==> src/rtl/clock_disp_pkg.sv <==
// Shared constants for the clock display path: segment patterns, digit slots, digit count.
package clock_disp_pkg;

  localparam int NUM_DIGITS = 6;

  typedef logic [2:0] digit_idx_t;

  localparam digit_idx_t IDX_H2 = 3'd0;
  localparam digit_idx_t IDX_H1 = 3'd1;
  localparam digit_idx_t IDX_M2 = 3'd2;
  localparam digit_idx_t IDX_M1 = 3'd3;
  localparam digit_idx_t IDX_S2 = 3'd4;
  localparam digit_idx_t IDX_S1 = 3'd5;

  // Active-high patterns, bit order {g,f,e,d,c,b,a}
  localparam logic [6:0] SEG_0    = 7'h3F;
  localparam logic [6:0] SEG_1    = 7'h06;
  localparam logic [6:0] SEG_2    = 7'h5B;
  localparam logic [6:0] SEG_3    = 7'h4F;
  localparam logic [6:0] SEG_4    = 7'h66;
  localparam logic [6:0] SEG_5    = 7'h6D;
  localparam logic [6:0] SEG_6    = 7'h7D;
  localparam logic [6:0] SEG_7    = 7'h07;
  localparam logic [6:0] SEG_8    = 7'h7F;
  localparam logic [6:0] SEG_9    = 7'h6F;
  localparam logic [6:0] SEG_DASH = 7'h40;

endpackage

==> src/rtl/clock_disp_seg7_dec.sv <==
// BCD to active-high 7-segment decoder; codes 10..15 show a dash. Shared with the alarm display.
module seg7_dec
  import clock_disp_pkg::*;
(
  input  logic [3:0] bcd_i,
  output logic [6:0] seg_o
);

  always_comb begin
    case (bcd_i)
      4'd0:    seg_o = SEG_0;
      4'd1:    seg_o = SEG_1;
      4'd2:    seg_o = SEG_2;
      4'd3:    seg_o = SEG_3;
      4'd4:    seg_o = SEG_4;
      4'd5:    seg_o = SEG_5;
      4'd6:    seg_o = SEG_6;
      4'd7:    seg_o = SEG_7;
      4'd8:    seg_o = SEG_8;
      4'd9:    seg_o = SEG_9;
      default: seg_o = SEG_DASH;
    endcase
  end

endmodule

==> src/rtl/clock_disp_scan.sv <==
// Six-digit multiplexed 7-segment scanner with per-frame digit snapshot and blanking gaps.
// Optional leading-zero blanking of the hour-tens digit: define CLOCK_DISP_LZB_EN.
module clock_disp_scan
  import clock_disp_pkg::*;
#(
  parameter int SCAN_DIV       = 5000,
  parameter int BLANK_CYC      = 16,
  parameter int COM_ACTIVE_LOW = 1,
  parameter int SEG_ACTIVE_LOW = 0
) (
  input  logic       in_clk,
  input  logic       rst,
  input  logic [3:0] h2,
  input  logic [3:0] h1,
  input  logic [3:0] m2,
  input  logic [3:0] m1,
  input  logic [3:0] s2,
  input  logic [3:0] s1,
  input  logic       colon_on,
  output logic [5:0] com,
  output logic [6:0] seg,
  output logic       dp
);

  localparam int DIV_W = (SCAN_DIV > 1) ? $clog2(SCAN_DIV) : 1;
  localparam logic [DIV_W-1:0] DIV_LAST  = DIV_W'(SCAN_DIV - 1);
  localparam logic [DIV_W-1:0] BLANK_END = DIV_W'(BLANK_CYC);
  localparam logic [5:0] COM_OFF = (COM_ACTIVE_LOW != 0) ? 6'h3F : 6'h00;
  localparam logic [6:0] SEG_OFF = (SEG_ACTIVE_LOW != 0) ? 7'h7F : 7'h00;
  localparam logic       DP_OFF  = (SEG_ACTIVE_LOW != 0);

  logic [DIV_W-1:0]                div_q, div_d;
  digit_idx_t                      idx_q, idx_d;
  logic [NUM_DIGITS-1:0][3:0]      sh_q, sh_d;
  logic                            colon_q, colon_d;
  logic [5:0]                      com_q, com_d;
  logic [6:0]                      seg_q, seg_d;
  logic                            dp_q, dp_d;

  logic [3:0] cur_bcd;
  logic [6:0] dec_seg;
  logic [5:0] com_act;
  logic [6:0] seg_act;
  logic       dp_act;

  // Slot timing and frame snapshot; shadow index 0 holds h2 so it lines up with idx.
  always_comb begin
    div_d   = div_q + DIV_W'(1);
    idx_d   = idx_q;
    sh_d    = sh_q;
    colon_d = colon_q;
    if (div_q == DIV_LAST) begin
      div_d = '0;
      if (idx_q == IDX_S1) begin
        idx_d   = IDX_H2;
        sh_d    = {s1, s2, m1, m2, h1, h2};
        colon_d = colon_on;
      end else begin
        idx_d = idx_q + 3'd1;
      end
    end
  end

  assign cur_bcd = sh_q[idx_q];

  seg7_dec u_dec (
    .bcd_i (cur_bcd),
    .seg_o (dec_seg)
  );

  always_comb begin
    com_act = (div_q >= BLANK_END) ? (6'b100000 >> idx_q) : 6'b000000;
    seg_act = dec_seg;
    dp_act  = colon_q && ((idx_q == IDX_H1) || (idx_q == IDX_M1));
`ifdef CLOCK_DISP_LZB_EN
    if ((idx_q == IDX_H2) && (sh_q[IDX_H2] == 4'd0)) begin
      seg_act = 7'h00;
      dp_act  = 1'b0;
    end
`endif
    com_d = (COM_ACTIVE_LOW != 0) ? ~com_act : com_act;
    seg_d = (SEG_ACTIVE_LOW != 0) ? ~seg_act : seg_act;
    dp_d  = (SEG_ACTIVE_LOW != 0) ? ~dp_act  : dp_act;
  end

  // Output registers: one cycle behind the (idx, div) state
  always_ff @(posedge in_clk) begin
    if (rst) begin
      div_q   <= '0;
      idx_q   <= IDX_H2;
      sh_q    <= '0;
      colon_q <= 1'b0;
      com_q   <= COM_OFF;
      seg_q   <= SEG_OFF;
      dp_q    <= DP_OFF;
    end else begin
      div_q   <= div_d;
      idx_q   <= idx_d;
      sh_q    <= sh_d;
      colon_q <= colon_d;
      com_q   <= com_d;
      seg_q   <= seg_d;
      dp_q    <= dp_d;
    end
  end

  assign com = com_q;
  assign seg = seg_q;
  assign dp  = dp_q;

endmodule

==> config.mk <==
export PLATFORM = ihp-sg13g2
export DESIGN_NAME = clock_disp_scan
export DESIGN_NICKNAME = d
export VERILOG_FILES = /design/src/rtl/clock_disp_pkg.sv /design/src/rtl/clock_disp_seg7_dec.sv /design/src/rtl/clock_disp_scan.sv
export SDC_FILE = /design/constraint.sdc
export NUM_CORES = 1
export LEC_CHECK = 0
export BUFFER_PORTS_ARGS = -buffer_cell sg13g2_buf_2
export CAP_MARGIN = 10
export CORE_ASPECT_RATIO = 1.2
export CORE_MARGIN = 25
export CORE_UTILIZATION = 29
export DETAILED_ROUTE_END_ITERATION = 6
export GPL_TIMING_DRIVEN = 0
export HOLD_SLACK_MARGIN = 0.05
export PLACE_DENSITY = 0.53
export SYNTH_ARGS = -nofsm -noshare
export SYNTH_HDL_FRONTEND = slang
export SYNTH_HIERARCHICAL = 1
export SYNTH_SLANG_ARGS = --single-unit
==> constraint.sdc <==
create_clock -name in_clk -period 2 [get_ports in_clk]
set_input_delay 0.2 -clock in_clk [delete_from_list [all_inputs] [get_ports in_clk]]
set_output_delay 0.2 -clock in_clk [all_outputs]
set_load 0.02 [all_outputs]
==> results.yml, run 1 <==
logic_synthesis:
  postSynthRegisterBits: 55
  synth_ff_type: "dfrbpq_1"
  syn_inst: 297
  synth_cell_types: 34
  yosysSeqAreaShare_pct: 51.5
  avgSynthCellArea_um2: 17.6
  synth.cell_area_um2: 5240
  yosys_warnings: 4
routing:
  first_pass_iters: 4
  via_per_inst: 5.80
  drtAntennaViolNets: 0
  routedWlPerCell_um: 25.7
  drt_iter0_markers: 138
  routed_wl_um: 11000
  route.detailed.drc: 0
  dr_total_vias: 2477
layout:
  syn_to_final_growth_pct: 22.2
  fin_nets: 455
  final_core_util_pct: 36.6
  antennaDiodeCount: 0
  fillers: 1151
  drive_above_1_share_pct: 17.8
pwr:
  power.density_nw_per_um2: 335
  p_leak_nw: 716
  max-vdd-ir-drop_mv: 2.77
  finalPower_mw: 2.15
global_routing:
  first_global_vias: 2560
  grt.total_usage_pct: 4.51
  use_metal3_pct: 6.17
  grt_pass1_wl_um: 17100
  gr-max-usage-layer: "Metal2"
  use_metal2_pct: 12.5
  use_metal4_pct: 0
  grt_remaining_overflow: 0
  antenna_found_initial: 0
  grt_max_degree: 9
sta:
  tightest_slew_ps: 460
  finClkSkew_ps: 3.24
  fin_crit_ps: 1840
  setup_viol: 0
  drv_fanout: 0
  drv_slew: 0
  fmax_mhz: 543
  period_share_pct: 92.0
  slew_headroom_pct: 81.6
  rsz0062_at_grt: "false"
  holdWs_ps: 208
  hold_violations: 0
  fin_tns_setup_ps: 0
setup_path:
  required_ps: 2050
  arrival_ps: 1890
  cp_slowest_cell: "dfrbpq_1"
  crit_fanout: 8
  critPathBufInv: 5
  worst_setup_path_end_kind: "register"
  critical-path-top-delay-family: "buffers and inverters"
  critPathMostFrequentCell: "buf_2"
  startpoint_type: "register"
  max_stage_delay_ps: 180
  crit_chain: "buf_2 -> buf_1 -> nand2_1 -> nor2_2 -> buf_1 -> buf_2 -> nand2_1 -> o21ai_1 -> buf_2 -> nand2b_1 -> a22oi_1 -> a21oi_1 -> nor2b_1"
  critical_path_class: "reg2reg"
status:
  status: "complete, no violations"
floorplanning:
  dieHeight_um: 197
  die_w_um: 173
  start_util_pct: 29.9
  dieArea_um2: 34000
  taps: 0
  core_um2: 17500
  top_level_ports: 41
  std_cell_rows: 38
cts:
  holdBufCountCts: 0
  root_buffer: "buf_8"
  h-tree-depth: 3
  cts_tree: "done"
  clockBufferDepth: 2
  clk_latency_ps: 180
  cts_setup_buffers: 0
  cts.sinks: 55
  numCtsBuffers: 9
  cts.clk_slew.worst_paths_ps: 30
placed_design:
  io_buffers: 40
  gp_congestion: 0.465
  dp_hpwl_um: 8740
job:
  cap_violations: 0
min_path:
  hold_class: "in2reg"
## per-stage QoR
stage / area (um^2) / instances / setup WS (ps)
after floorplan: 5630 / 351 / 643
after global placement: 5990 / 391 / 319
after detailed placement: 6180 / 417 / 96.8
after CTS: 6400 / 427 / 78.5
after global routing: 6400 / 427 / 15.4
final: 6400 / 427 / 160
## final timing paths
kind	start	endpoint	slack [ps]	depth (start not counted)
setup / recovery	idx_q[2]$_SDFFE_PP0P_	seg[5]$_SDFF_PP0_	160	13
hold / removal	s1[0]	sh_q[20]$_SDFFE_PP0P_	210	3
setup reg to reg	idx_q[2]$_SDFFE_PP0P_	seg[5]$_SDFF_PP0_	160	13
hold reg to reg	colon_q$_SDFFE_PP0P_	dp$_SDFF_PP0_	300	2
## what timing repair did
action | 4_1_cts | 5_1_grt
endpoints found under the setup margin | 0 | 3
hold endpoints to repair | 0 | 0
gates resized for setup | 0 | 2
## layer usage
layer	vias to the layer above	wire, um
Metal1	1312	-
Metal2	1113	6600
Metal3	52	4170
Metal4	0	191
Metal5	-	0
## layout by cell type (no fill, tap or decap)
cell	synthesis	layout
nor3_1	7	7
inv_1	7	8
nand3_1	9	9
nor2b_1	12	12
a21oi_1	33	33
or2_2	1	1
nor4_2	1	1
and2_1	2	2
nand2b_1	5	5
xnor2_1	7	7
and3_1	1	1
or4_1	3	3
nor4_1	2	2
nand4_1	29	29
buf_2	9	51
a21o_1	7	7
o21ai_1	32	32
tiehi	1	55
dfrbpq_1	55	55
mux2_1	4	4
xor2_1	6	6
a22oi_1	3	3
or4_2	1	1
buf_4	3	3
a221oi_1	2	2
or2_1	2	2
nand2_1	10	10
mux4_1	2	2
or3_1	2	2
mux2_2	1	1
buf_8	7	16
nor2_1	21	21
nor2_2	2	2
buf_1	8	32
## layout make-up
class | count | area (um^2) | share of cell area [%]
clock buffers | 9 | 212 | 3.32
flip-flops and latches | 55 | 2690 | 42.1
repair buffers | 66 | 555 | 8.67
plain buffers | 27 | 348 | 5.44
multi-input cells | 207 | 2150 | 33.6
tie cells | 55 | 399 | 6.24
inverters | 7 | 38.1 | 0.595
clock inverters | 1 | 5.44 | 0.0850
## flip-flops by register name, summed over array words and instances, names as in the netlist
name / cells
div_q: 13
idx_q: 3
colon_q: 1
com: 6
dp: 1
sh_q: 24
seg: 7
## cells in the mapped netlist, types with 5 or more instances
cell type / count / share of area, %
o21ai_1: 32 / 5.5
buf_8: 7 / 3.2
nor3_1: 7 / 1.2
a21oi_1: 33 / 5.7
xnor2_1: 7 / 1.9
buf_2: 9 / 1.6
nand2b_1: 5 / 0.87
nor2_1: 21 / 2.9
nand4_1: 29 / 6.0
xor2_1: 6 / 1.7
nand3_1: 9 / 1.6
a21o_1: 7 / 1.7
inv_1: 7 / 0.73
nor2b_1: 12 / 2.1
buf_1: 8 / 1.1
nand2_1: 10 / 1.4
dfrbpq_1: 55 / 51
## where the power goes
group	internal, mW	switching [mW]	total, mW
clock	0.333	0.274	0.608
sequential	1.48	0.00423	1.48
combinational	0.0224	0.0348	0.0573
## worst reg2reg max path: cells and delay by family, from the launching register on
kind	cells	stage delay, ps
buffers and inverters	5	740
AND/OR/NAND/NOR	5	530
AO/OA/AOI/OAI	3	260
flip-flops	1	180
## cell families (layout without fill, tap and decap cells)
kind of cell / count (synthesis) / count (layout) / share of synthesized area [%]
AO/OA/AOI/OAI: 77 / 77 / 14.1
buffers and inverters: 34 / 110 / 7.38
multiplexers: 7 / 7 / 3.22
XOR/XNOR: 13 / 13 / 3.60
AND/OR/NAND/NOR: 110 / 110 / 20.1
other: 1 / 55 / 0.139
flip-flops: 55 / 55 / 51.5
Power figures use the tool's default switching activity.
==> run 2, diff against run 1 <==
Settings changed: SYNTH_HIERARCHICAL 1 to unset.
==> run 2 against run 1 <==
Effect of this change:
- maximum frequency grew 6.3%
- final area shrank 2.0%
- sequential cell count is the same
- largest power group unchanged
- non-clock buffer count shrank 21
- final cell count shrank 4.0%
- via count shrank 13%
==> results.yml, run 2 <==
status:
  status: "complete, no violations"
placed_design:
  place_ws_ps: 245
  gp_congestion: 0.463
  dp_hpwl_um: 7670
  io_buffers: 40
logic_synthesis:
  synth_ff_type: "dfrbpq_1"
  synth.cell_area_um2: 5190
  synth_top_area_share_pct: 51.9
  yosys_warnings: 1
  synth_cell_types: 33
  yosysSeqAreaShare_pct: 51.9
  synthTopCellsByCount: "dfrbpq_1, nand2_1, a21oi_2, nand2_2, a21oi_1"
  synth.most_common_cell: "dfrbpq_1"
  syn_inst: 291
  yosysTopAreaCell: "dfrbpq_1"
  avgSynthCellArea_um2: 17.8
  synthTopCellsByArea: "dfrbpq_1, nand2_1, a21oi_2"
  postSynthRegisterBits: 55
routing:
  wl_metal2_um: 5240
  dr_total_vias: 2165
  routed_wl_um: 9590
  wl_metal3_um: 4170
  routedWlPerCell_um: 23.4
  drt_iter0_markers: 90
  via_per_inst: 5.28
  wl_metal4_um: 184
  first_pass_iters: 4
  drtAntennaViolNets: 0
  route.detailed.drc: 0
  highest_layer: "Metal4"
cts:
  root_buffer: "buf_8"
  holdBufCountCts: 0
  cts_tree: "done"
  post_cts_resized: 0
  cts.clk_slew.worst_paths_ps: 30
  cts_setup_buffers: 0
  clockBufferDepth: 2
  cts.sinks: 55
  numCtsBuffers: 9
  clk_latency_ps: 180
  h-tree-depth: 3
pwr:
  p_leak_nw: 722
  max-vdd-ir-drop_mv: 4.05
  power.density_nw_per_um2: 340
min_path:
  hold_end: "sh_q[9]$_SDFFE_PP0P_"
  min_from: "m2[1]"
  hold_class: "in2reg"
  whs_path_depth: 3
setup_path:
  required_ps: 2050
  crit_fanout: 8
  r2r-end: "sh_q[6]$_SDFFE_PP0P_"
  startpoint_type: "register"
  arrival_ps: 1780
  rr_worst_depth: 10
  critical_path_class: "reg2reg"
  r2r_start: "div_q[0]$_SDFF_PP0_"
  regToRegSetupSlack_ps: 270
  worst_setup_path_end_kind: "register"
layout:
  antennaDiodeCount: 0
  syn_to_final_growth_pct: 20.8
  largest_reg_flops: 24
  fin_nets: 438
  regMostFlops: "sh_q"
  final_cell_mix: "dfrbpq_1, tiehi, nand2_1"
  drive_above_1_share_pct: 24.6
global_routing:
  grt_remaining_overflow: 0
  antenna_found_initial: 0
  grt_pass1_wl_um: 15100
  grt_max_degree: 9
  grt.total_usage_pct: 4.04
  first_global_vias: 2309
sta:
  hold_violations: 0
  setup_slack_ps: 270
  setup_viol: 0
  slew_headroom_pct: 86.9
  drv_fanout: 0
  fin_tns_setup_ps: 0
  holdWs_ps: 194
  drv_slew: 0
  tightest_slew_ps: 328
  finClkSkew_ps: 2.30
  fmax_mhz: 578
  rsz0062_at_grt: "false"
  period_share_pct: 86.5
  fin_crit_ps: 1730
floorplanning:
  top_level_ports: 41
  core_um2: 17400
  std_cell_rows: 38
  dieHeight_um: 197
  start_util_pct: 29.8
  taps: 0
  die_w_um: 172
  dieArea_um2: 33800
job:
  cap_violations: 0
[run 2: changes by cell type after synthesis, sizes merged, moves of 3 or more]
| cell | change |
|---|---|
| nand2 | +58 |
| nand4 | -25 |
| o21ai | -21 |
| buf | -10 |
| and2 | +6 |
| nor2 | -6 |
| a21o | -5 |
| a21oi | +5 |
| nor2b | -4 |
| or4 | -4 |
| and3 | +3 |
| nand2b | +3 |
[run 2: worst max path at each step]
stage	from	end
2_1_floorplan	div_q[0]$_SDFF_PP0_	sh_q[10]$_SDFFE_PP0P_
3_3_place_gp	idx_q[0]$_SDFFE_PP0P_	seg[3]$_SDFF_PP0_
3_5_place_dp	div_q[0]$_SDFF_PP0_	sh_q[9]$_SDFFE_PP0P_
4_1_cts	div_q[0]$_SDFF_PP0_	sh_q[0]$_SDFFE_PP0P_
5_1_grt	idx_q[0]$_SDFFE_PP0P_	seg[3]$_SDFF_PP0_
6_report	div_q[0]$_SDFF_PP0_	sh_q[6]$_SDFFE_PP0P_
[run 2: logic make-up (layout without fill, tap and decap cells)]
family                 Yosys count  count (layout)  share of synthesized area (%)
XOR/XNOR                        13              13                           3.64
other                            1              55                          0.140
AO/OA/AOI/OAI                   54              54                           11.9
buffers and inverters           22              87                           6.40
flip-flops                      55              55                           51.9
multiplexers                     6               6                           2.10
AND/OR/NAND/NOR                140             140                           23.9
[run 2: worst max-delay path, cell delays in order (launching register included)]
cell and delay [ps]:
dfrbpq_1 210, and3_1 120, buf_2 100, and4_1 170, nand4_1 310, nand2b_1 160
buf_4 120, buf_16 90, buf_1 190, nand2_2 80, a21oi_2 60
[run 2: report_power, final]
group | internal [mW] | total (mW) | switching, mW
registers | 1.48 | 1.48 | 0.00329
clock network | 0.333 | 0.592 | 0.259
logic | 0.0237 | 0.0606 | 0.0368
[run 2: stage by stage]
step / total power, mW / utilization, % / instances / cell area (um^2)
2_1_floorplan: 1.52 / - / 345 / 5580
3_3_place_gp: 1.55 / 34.1 / 385 / 5950
3_5_place_dp: 1.56 / 34.7 / 400 / 6050
4_1_cts: 2.16 / 36.0 / 410 / 6270
5_1_grt: 2.20 / 36.0 / 410 / 6270
6_report: 2.13 / 36.0 / 410 / 6270
[run 2: layout make-up]
type | instances | area (um^2)
Fill cell | 1152 | 11200
Sequential cell | 55 | 2690
Multi-Input combinational cell | 213 | 2160
Timing Repair Buffer | 55 | 472
Tie cell | 55 | 399
Buffer | 17 | 305
Clock buffer | 9 | 212
Inverter | 5 | 27.2
Clock inverter | 1 | 5.44
[run 2: routing by layer]
metal,GRT usage [%],up-vias
Metal2,9.85,926
Metal4,0.104,0
Metal1,-,1202
Metal5,0,-
Metal3,6.51,37
==> run 3, diff against run 2 <==
Settings changed: ABC_AREA set to 1, PLACE_DENSITY 0.53 to 0.54.
==> run 3 against run 2 <==
Effect of this change:
- utilization is essentially flat
- clock power shrank 33%
- highest routed layer is now Metal5
- final area shrank 9.7%
- die area shrank 6.9%
- global-route usage grew 0.12 points
- first-iteration DRC count shrank 48%
- clock-buffer cell count is the same
- hold slack lost 46 ps
==> results.yml, run 3 <==
status:
  status: "complete, no violations"
sta:
  holdWs_ps: 147
  tightest_slew_ps: 342
  hold_violations: 0
  setup_slack_ps: 471
  slew_headroom_pct: 86.4
  fmax_mhz: 654
  setup_viol: 0
  drv_fanout: 0
  finClkSkew_ps: 2.62
  fin_tns_setup_ps: 0
  drv_slew: 0
  rsz0062_at_grt: "false"
  fin_crit_ps: 1530
  period_share_pct: 76.4
cts:
  cts.sinks: 55
  h-tree-depth: 3
  clockBufferDepth: 2
  cts.clk_slew.worst_paths_ps: 50
  cts_tree: "done"
  holdBufCountCts: 0
  cts_setup_buffers: 0
  clk_latency_ps: 240
  post_cts_resized: 0
  numCtsBuffers: 9
  root_buffer: "buf_4"
layout:
  antennaDiodeCount: 0
  final_cell_mix: "dfrbpq_1, tiehi, inv_1"
  largest_reg_flops: 24
  syn_to_final_growth_pct: 20.4
  fin_nets: 449
  design_area_um2: 5670
  regMostFlops: "sh_q"
  drive_above_1_share_pct: 14.5
placed_design:
  dp_hpwl_um: 7530
  gp_congestion: 0.479
  place_ws_ps: 415
  place_area_um2: 5530
  io_buffers: 39
logic_synthesis:
  yosysSeqAreaShare_pct: 57.3
  synth_cell_types: 24
  synth_ff_type: "dfrbpq_1"
  synth.most_common_cell: "dfrbpq_1"
  yosys_warnings: 1
  synth.cell_area_um2: 4700
  syn_inst: 307
  synthTopCellsByCount: "dfrbpq_1, inv_1, nand2_1, a21oi_1, o21ai_1"
  avgSynthCellArea_um2: 15.3
  yosysTopAreaCell: "dfrbpq_1"
  synthTopCellsByArea: "dfrbpq_1, nand2_1, a21oi_1"
  postSynthRegisterBits: 55
  synth_top_area_share_pct: 57.3
pwr:
  finalPower_mw: 1.94
  power.density_nw_per_um2: 342
  p_leak_nw: 640
  max-vdd-ir-drop_mv: 3.59
setup_path:
  crit_chain: "inv_1 -> nor3_1 -> nand2_1 -> nor4_2 -> nand2_2 -> buf_2 -> buf_1 -> o21ai_1 -> a21oi_1"
  max_stage_delay_ps: 280
  startpoint_type: "register"
  critical_path_class: "reg2reg"
  crit_fanout: 8
  required_ps: 2120
  worst_setup_path_end_kind: "register"
  cp_slowest_cell: "nor4_2"
  arrival_ps: 1640
routing:
  first_pass_iters: 4
  drtAntennaViolNets: 0
  highest_layer: "Metal5"
  routedWlPerCell_um: 22.1
  dr_total_vias: 2090
  drt_iter0_markers: 47
  route.detailed.drc: 0
  wl_metal3_um: 3960
  routed_wl_um: 9300
  via_per_inst: 4.96
  wl_metal4_um: 174
  wl_metal2_um: 5160
floorplanning:
  die_w_um: 166
  taps: 0
  std_cell_rows: 36
  top_level_ports: 41
  start_util_pct: 29.9
  core_um2: 15700
  dieArea_um2: 31500
  dieHeight_um: 190
global_routing:
  grt.total_usage_pct: 4.16
  grt_pass1_wl_um: 14600
  antenna_found_initial: 0
  grt_max_degree: 9
  first_global_vias: 2256
  grt_remaining_overflow: 0
min_path:
  hold_class: "in2reg"
job:
  cap_violations: 0
## run 3: changes by cell type in the layout (fill, tap and decap cells not counted), moves of 15 or more
cell and change:
inv_1 +44, a21oi_2 -20, o21ai_1 +22, nor2_1 +15, a21oi_1 +16, nand2_2 -17
## run 3: area by class of cell
cell class | instances | area (um^2)
Timing Repair Buffer | 50 | 434
Tie cell | 55 | 399
Multi-Input combinational cell | 192 | 1650
Clock buffer | 9 | 131
Sequential cell | 55 | 2690
Inverter | 49 | 267
Clock inverter | 1 | 5.44
Fill cell | 1064 | 10100
Buffer | 10 | 88.9
## run 3: cell families after synthesis
family          after synthesis  synth area share [%]
buf+inv                      59                  7.56
xor+xnor                      1                 0.309
other cells                   1                 0.154
flops                        55                  57.3
compound gates               67                  12.9
simple gates                124                  21.8
## run 3: stage by stage
stage,util (%),cells
finish,36.0,421
global route,36.0,421
CTS,36.0,421
detailed placement,35.1,411
global placement,34.6,400
floorplan,-,361
## run 3: worst max-delay path: cells and delay by family (launching register included)
kind            cells  cell delay [ps]
simple gates        4              640
compound gates      2              200
buf+inv             3              350
flops               1              220
## run 3: path summary, 6_finish.rpt
path | from | slack (ps) | endpoint | depth (start not counted)
setup / recovery | div_q[7]$_SDFF_PP0_ | 470 | sh_q[22]$_SDFFE_PP0P_ | 9
hold / removal | rst | 150 | div_q[2]$_SDFF_PP0_ | 2
setup reg to reg | div_q[7]$_SDFF_PP0_ | 470 | sh_q[22]$_SDFFE_PP0P_ | 9
hold reg to reg | sh_q[2]$_SDFFE_PP0P_ | 290 | sh_q[2]$_SDFFE_PP0P_ | 2
## run 3: where the power goes
part | switching [mW] | internal [mW]
Combinational | 0.0409 | 0.0236
Sequential | 0.00275 | 1.47
Clock | 0.230 | 0.168
Total | 0.274 | 1.66
## run 3: per-layer routing
metal	vias to the layer above	GRT usage, %
Metal1	1195	-
Metal2	865	10.6
Metal3	28	6.39
Metal4	2	0.183
Metal5	-	0
